**src/rtl/muldiv_seq.sv**
```systemverilog
// muldiv_seq: iterative radix-2 multiply/divide sequencer for the EX stage.
module muldiv_seq #(
  parameter int XLEN  = 64,
  parameter int CNT_W = 6
) (
  input  logic            clk,
  input  logic            rst,
  input  logic            req_valid_i,
  input  logic            mul_en_i,
  input  logic [XLEN-1:0] rs1_data_i,
  input  logic [XLEN-1:0] rs2_data_i,
  input  logic            rs1_sign_i,
  input  logic            rs2_sign_i,
  input  logic            flush_i,
  output logic [XLEN-1:0] data_1_o,
  output logic [XLEN-1:0] data_2_o,
  output logic            valid_o,
  output logic            busy_o,
  output logic            stall_o
);
  typedef enum logic [1:0] {IDLE, CALC, FIX, DONE} state_t;
  state_t           r_state;
  logic [CNT_W-1:0] r_cnt;
  logic [XLEN-1:0]  r_op, r_hi, r_lo;
  logic             r_mul, r_neg_q, r_neg_r;
  logic             w_sa, w_sb, w_div0, w_ovf;
  logic [XLEN-1:0]  w_mag1, w_mag2;
  logic [XLEN:0]    w_add, w_sh, w_diff;
  assign w_sa   = rs1_sign_i & rs1_data_i[XLEN-1];
  assign w_sb   = rs2_sign_i & rs2_data_i[XLEN-1];
  assign w_mag1 = w_sa ? -rs1_data_i : rs1_data_i;
  assign w_mag2 = w_sb ? -rs2_data_i : rs2_data_i;
  assign w_div0 = rs2_data_i == '0;
  assign w_ovf  = rs1_sign_i & rs2_sign_i & (rs1_data_i == {1'b1, {(XLEN-1){1'b0}}}) & (&rs2_data_i);
  // r_op holds the multiplicand or divisor; r_lo the multiplier or dividend/quotient.
  assign w_add  = {1'b0, r_hi} + (r_lo[0] ? {1'b0, r_op} : '0);
  assign w_sh   = {r_hi, r_lo[XLEN-1]};
  assign w_diff = w_sh - {1'b0, r_op};
  assign stall_o = (r_state != DONE) & (req_valid_i | busy_o);
  always_ff @(posedge clk or posedge rst) begin
    if (rst) begin
      r_state  <= IDLE;
      r_cnt    <= '0;
      r_op     <= '0;
      r_hi     <= '0;
      r_lo     <= '0;
      r_mul    <= 1'b0;
      r_neg_q  <= 1'b0;
      r_neg_r  <= 1'b0;
      data_1_o <= '0;
      data_2_o <= '0;
      valid_o  <= 1'b0;
      busy_o   <= 1'b0;
    end else begin
      valid_o <= 1'b0;
      if (flush_i) begin
        r_state <= IDLE;
        busy_o  <= 1'b0;
      end else begin
        case (r_state)
          IDLE: if (req_valid_i) begin
            r_mul   <= mul_en_i;
            r_neg_q <= w_sa ^ w_sb;
            r_neg_r <= w_sa;
            r_op    <= w_mag2;
            r_lo    <= w_mag1;
            r_hi    <= '0;
            r_cnt   <= CNT_W'(XLEN-1);
            busy_o  <= 1'b1;
            if (!mul_en_i && (w_div0 || w_ovf)) begin
              r_state  <= DONE;
              valid_o  <= 1'b1;
              data_1_o <= w_div0 ? '1 : rs1_data_i;
              data_2_o <= w_div0 ? rs1_data_i : '0;
            end else r_state <= CALC;
          end
          CALC: begin
            if (r_mul) {r_hi, r_lo} <= {w_add, r_lo[XLEN-1:1]};
            else begin
              r_hi <= w_diff[XLEN] ? w_sh[XLEN-1:0] : w_diff[XLEN-1:0];
              r_lo <= {r_lo[XLEN-2:0], ~w_diff[XLEN]};
            end
            if (r_cnt == '0) r_state <= FIX;
            else r_cnt <= r_cnt - CNT_W'(1);
          end
          FIX: begin
            r_state <= DONE;
            valid_o <= 1'b1;
            if (r_mul) {data_2_o, data_1_o} <= r_neg_q ? -{r_hi, r_lo} : {r_hi, r_lo};
            else begin
              data_1_o <= r_neg_q ? -r_lo : r_lo;
              data_2_o <= r_neg_r ? -r_hi : r_hi;
            end
          end
          DONE: begin
            r_state <= IDLE;
            busy_o  <= 1'b0;
          end
        endcase
      end
    end
  end
endmodule

```
**config.mk**
```make
export PLATFORM = asap7
export DESIGN_NAME = muldiv_seq
export DESIGN_NICKNAME = d
export VERILOG_FILES = /design/src/rtl/muldiv_seq.sv
export SDC_FILE = /design/constraint.sdc
export NUM_CORES = 2
export LEC_CHECK = 0
export BUFFER_PORTS_ARGS = -buffer_cell BUFx3_ASAP7_75t_R
export CORE_UTILIZATION = 45
export CORNER = WC
export CTS_CLUSTER_DIAMETER = 10
export DETAILED_ROUTE_END_ITERATION = 10
export SKIP_CTS_REPAIR_TIMING = 1
export SYNTH_ARGS = -nofsm -noshare
export SYNTH_HDL_FRONTEND = slang
export SYNTH_SLANG_ARGS = --single-unit
export TNS_END_PERCENT = 20
```
**constraint.sdc**
```tcl
# times in ps, capacitances in fF
create_clock -name clk -period 3200 [get_ports clk]
set_input_delay 320 -clock clk [delete_from_list [all_inputs] [get_ports clk]]
set_output_delay 320 -clock clk [all_outputs]
set_load 0.5 [all_outputs]
```
==> qor.csv <==
stage,metric,value,unit
worst_setup_path,crit_start,rs1_data_i[0],
global_route,grt-busiest-layer,M2,
power_and_ir_drop,power_density,1440,nW/um^2
synth,synth-async-reset-ratio,1.00,
power_and_ir_drop,p_leak,6.85,uW
worst_setup_path,cp-end-kind,register,
placed_design,hpwl,13700,um
global_route,grt_max_degree,93,
clock_network,h-tree-depth,1,
layout,n_fill_cell,6940,
layout,layout_common_cells,"AO21x1, XNOR2x2, OA21x2, INVx1, AND2x2",
min_path,min-delay-start,data_1_o[53],
route,wirelength_m2,6970,um
layout,drive_above_1_share,0.439,
synth,ys_ff_latch,333,
floorplan,die_w,37.6,um
floorplan,coreArea,1260,um^2
synth,synthFlopType,DFFASRHQNx1,
synth,synth_top_cell_area_share,0.221,
layout,syn2layout_area_growth,7.22,%
layout,layout.nets,5161,
clock_network,clk_pin_slew,23,ps
sta,fin_crit,1359,ps
global_route,grtUsagem3,0.286,
sta,maxSlewViolCount,0,
worst_setup_path,worstSetupStartpointType,input pin,
clock_network,cts_root_buf,BUFx8,
route,vias,48400,
synth,yosysWarnings,1,
synth,seq_area_frac_synth,0.221,
worst_setup_path,required,3337,ps
sta,fin_tns_setup,0,ps
global_route,gr-total-overflow,0,
global_route,grt_use_m2,0.361,
worst_setup_path,reg2reg_slack,2060,ps
sta,rsz0062_at_grt,false,
sta,finalCritPeriodShare,0.425,
power_and_ir_drop,ir_drop,0.741,mV
global_route,use_m4,0.0360,
global_route,grtUsageTotal,0.144,
sta,finClkSkew,19.4,ps
route,vias_per_cell,9.00,
floorplan,io_pins,266,
sta,relSlewSlack,0.0278,
clock_network,clock_latency,158,ps
clock_network,cts_sinks,333,
min_path,min-delay-path-class,reg -> reg,
sta,hold_violations,0,
global_route,grt_pass1_vias,40300,
synth,synth_top_cell_by_area,DFFASRHQNx1,
global_route,grt_pass1_wl,25500,um
floorplan,die-area,1420,um^2
worst_setup_path,cp_max_fo,90,
clock_network,tritoncts,built,
floorplan,die_h,37.6,um
worst_setup_path,setup.worst_path.class,in -> reg,
sta,tightest_slew,311,ps
job,max_cap_viol_count,0,
worst_setup_path,arrival,1495,ps
synth,syn_area,571,um^2
route,totalWireLength,17900,um
sta,setup_viol,0,
route,drtAntennaViolNets,0,
route,wire_per_inst,3.33,um
clock_network,cts_buffer_depth,3,
route,post-route-drc-count,0,
synth,synth_cells,4690,
layout,post-route-util,0.486,
placed_design,port_buffers,265,
clock_network,cts_buffers,31,
route,first_pass_iters,7,
route,drt-initial-drc-count,1397,
floorplan,num_rows,131,
route,m3_length,8480,um
placed_design,place_congestion,0.617,
synth,ys_top_cells_by_area,"DFFASRHQNx1, XNOR2x2, AO21x1, OA21x2, AND2x2",
sta,fmax,736,MHz
route,wl_m4,2080,um
synth,synthDistinctLibCells,45,
synth,avgSynthCellArea,0.122,um^2
layout,diodes,0,
worst_setup_path,crit-reg2reg-launch,r_hi[3],
run_status,status,"finished, final reports clean",
layout,final_common_cell,AO21x1,
floorplan,initial_core_util,0.454,
## final timing paths
check	depth (start not counted)	end
setup reg to reg	13	r_hi[18]
hold / removal	1	data_1_o[53]
min in group asynchronous	2	data_1_o[47]
setup / recovery	15	data_2_o[10]
max in group asynchronous	4	r_op[15]
hold reg to reg	1	data_1_o[53]
## per-stage QoR
stage	std cells	total power, uW	worst slack, ps	hold slack (ps)	area (um^2)
after detailed placement	5319	761	1713	95.0	597
final	5377	880	1841	97.4	612
after floorplan	5022	670	1253	80.7	586
after global placement	5319	760	1722	96.0	597
after CTS	5377	871	1870	94.8	612
after global routing	5377	905	1834	100	612
## kinds of logic after synthesis
group	synth area share
and+or+nand+nor	0.240
AOI/OAI and AO/OA	0.281
buffers and inverters	0.0769
xor gates and xnor gates	0.160
DFF	0.221
adders and majority gates	0.0214
other	0.0000766
## report_power, final
group	internal, uW	switching (uW)
clock	58.9	50.8
combinational	323	290
sequential	108	43.1
total	490	383
## worst max-delay path, cell delays in order
cell,delay (ps)
BUFx3,30
OR4x1,87
OR4x1,96
OR4x1,105
OR3x1,99
OR3x1,74
OR4x1,91
OR4x1,98
NOR2x1,30
AOI21x1,22
OA21x2,50
BUFx5,87
BUFx2,142
AO221x1,71
OA21x2,30
## cells in the mapped netlist (119+ instances only)
master / instances
OR2x2: 145
OR3x1: 244
AND3x1: 170
DFFASRHQNx1: 333
OA211x2: 176
AND2x2: 338
BUFx2: 361
AO221x1: 119
NAND2x1: 210
AO21x1: 539
INVx1: 343
OA21x2: 352
XNOR2x2: 496
## layer usage
layer / vias to the layer above / part of all wire
M1: 17000 / -
M2: 27600 / 0.39
M3: 3494 / 0.47
M4: 275 / 0.12
M5: 7 / 0.020
M6: 5 / 0.00039
M7: - / 0.00039
## sequential cells by signal (all words and copies together), names as in the netlist
| register | cells |
|---|---|
| data_2_o | 64 |
| r_lo | 64 |
| data_1_o | 64 |
| valid_o | 1 |
| r_op | 64 |
| busy_o | 1 |
| r_cnt | 6 |
| r_neg_r | 1 |
| r_neg_q | 1 |
| r_state | 2 |
| r_mul | 1 |
| r_hi | 64 |
## layout make-up
class,count,area (um^2),share of cell area
Tie cell,333,14.6,0.0238
Clock inverter,23,5.23,0.00855
Inverter,344,15.2,0.0249
Sequential cell,333,126,0.206
Clock buffer,35,10.2,0.0166
Timing Repair Buffer,351,30.4,0.0497
Tap cell,328,9.56,0.0156
Multi-Input combinational cell,3630,401,0.655
Note: power is estimated with default switching activity, not from simulation.
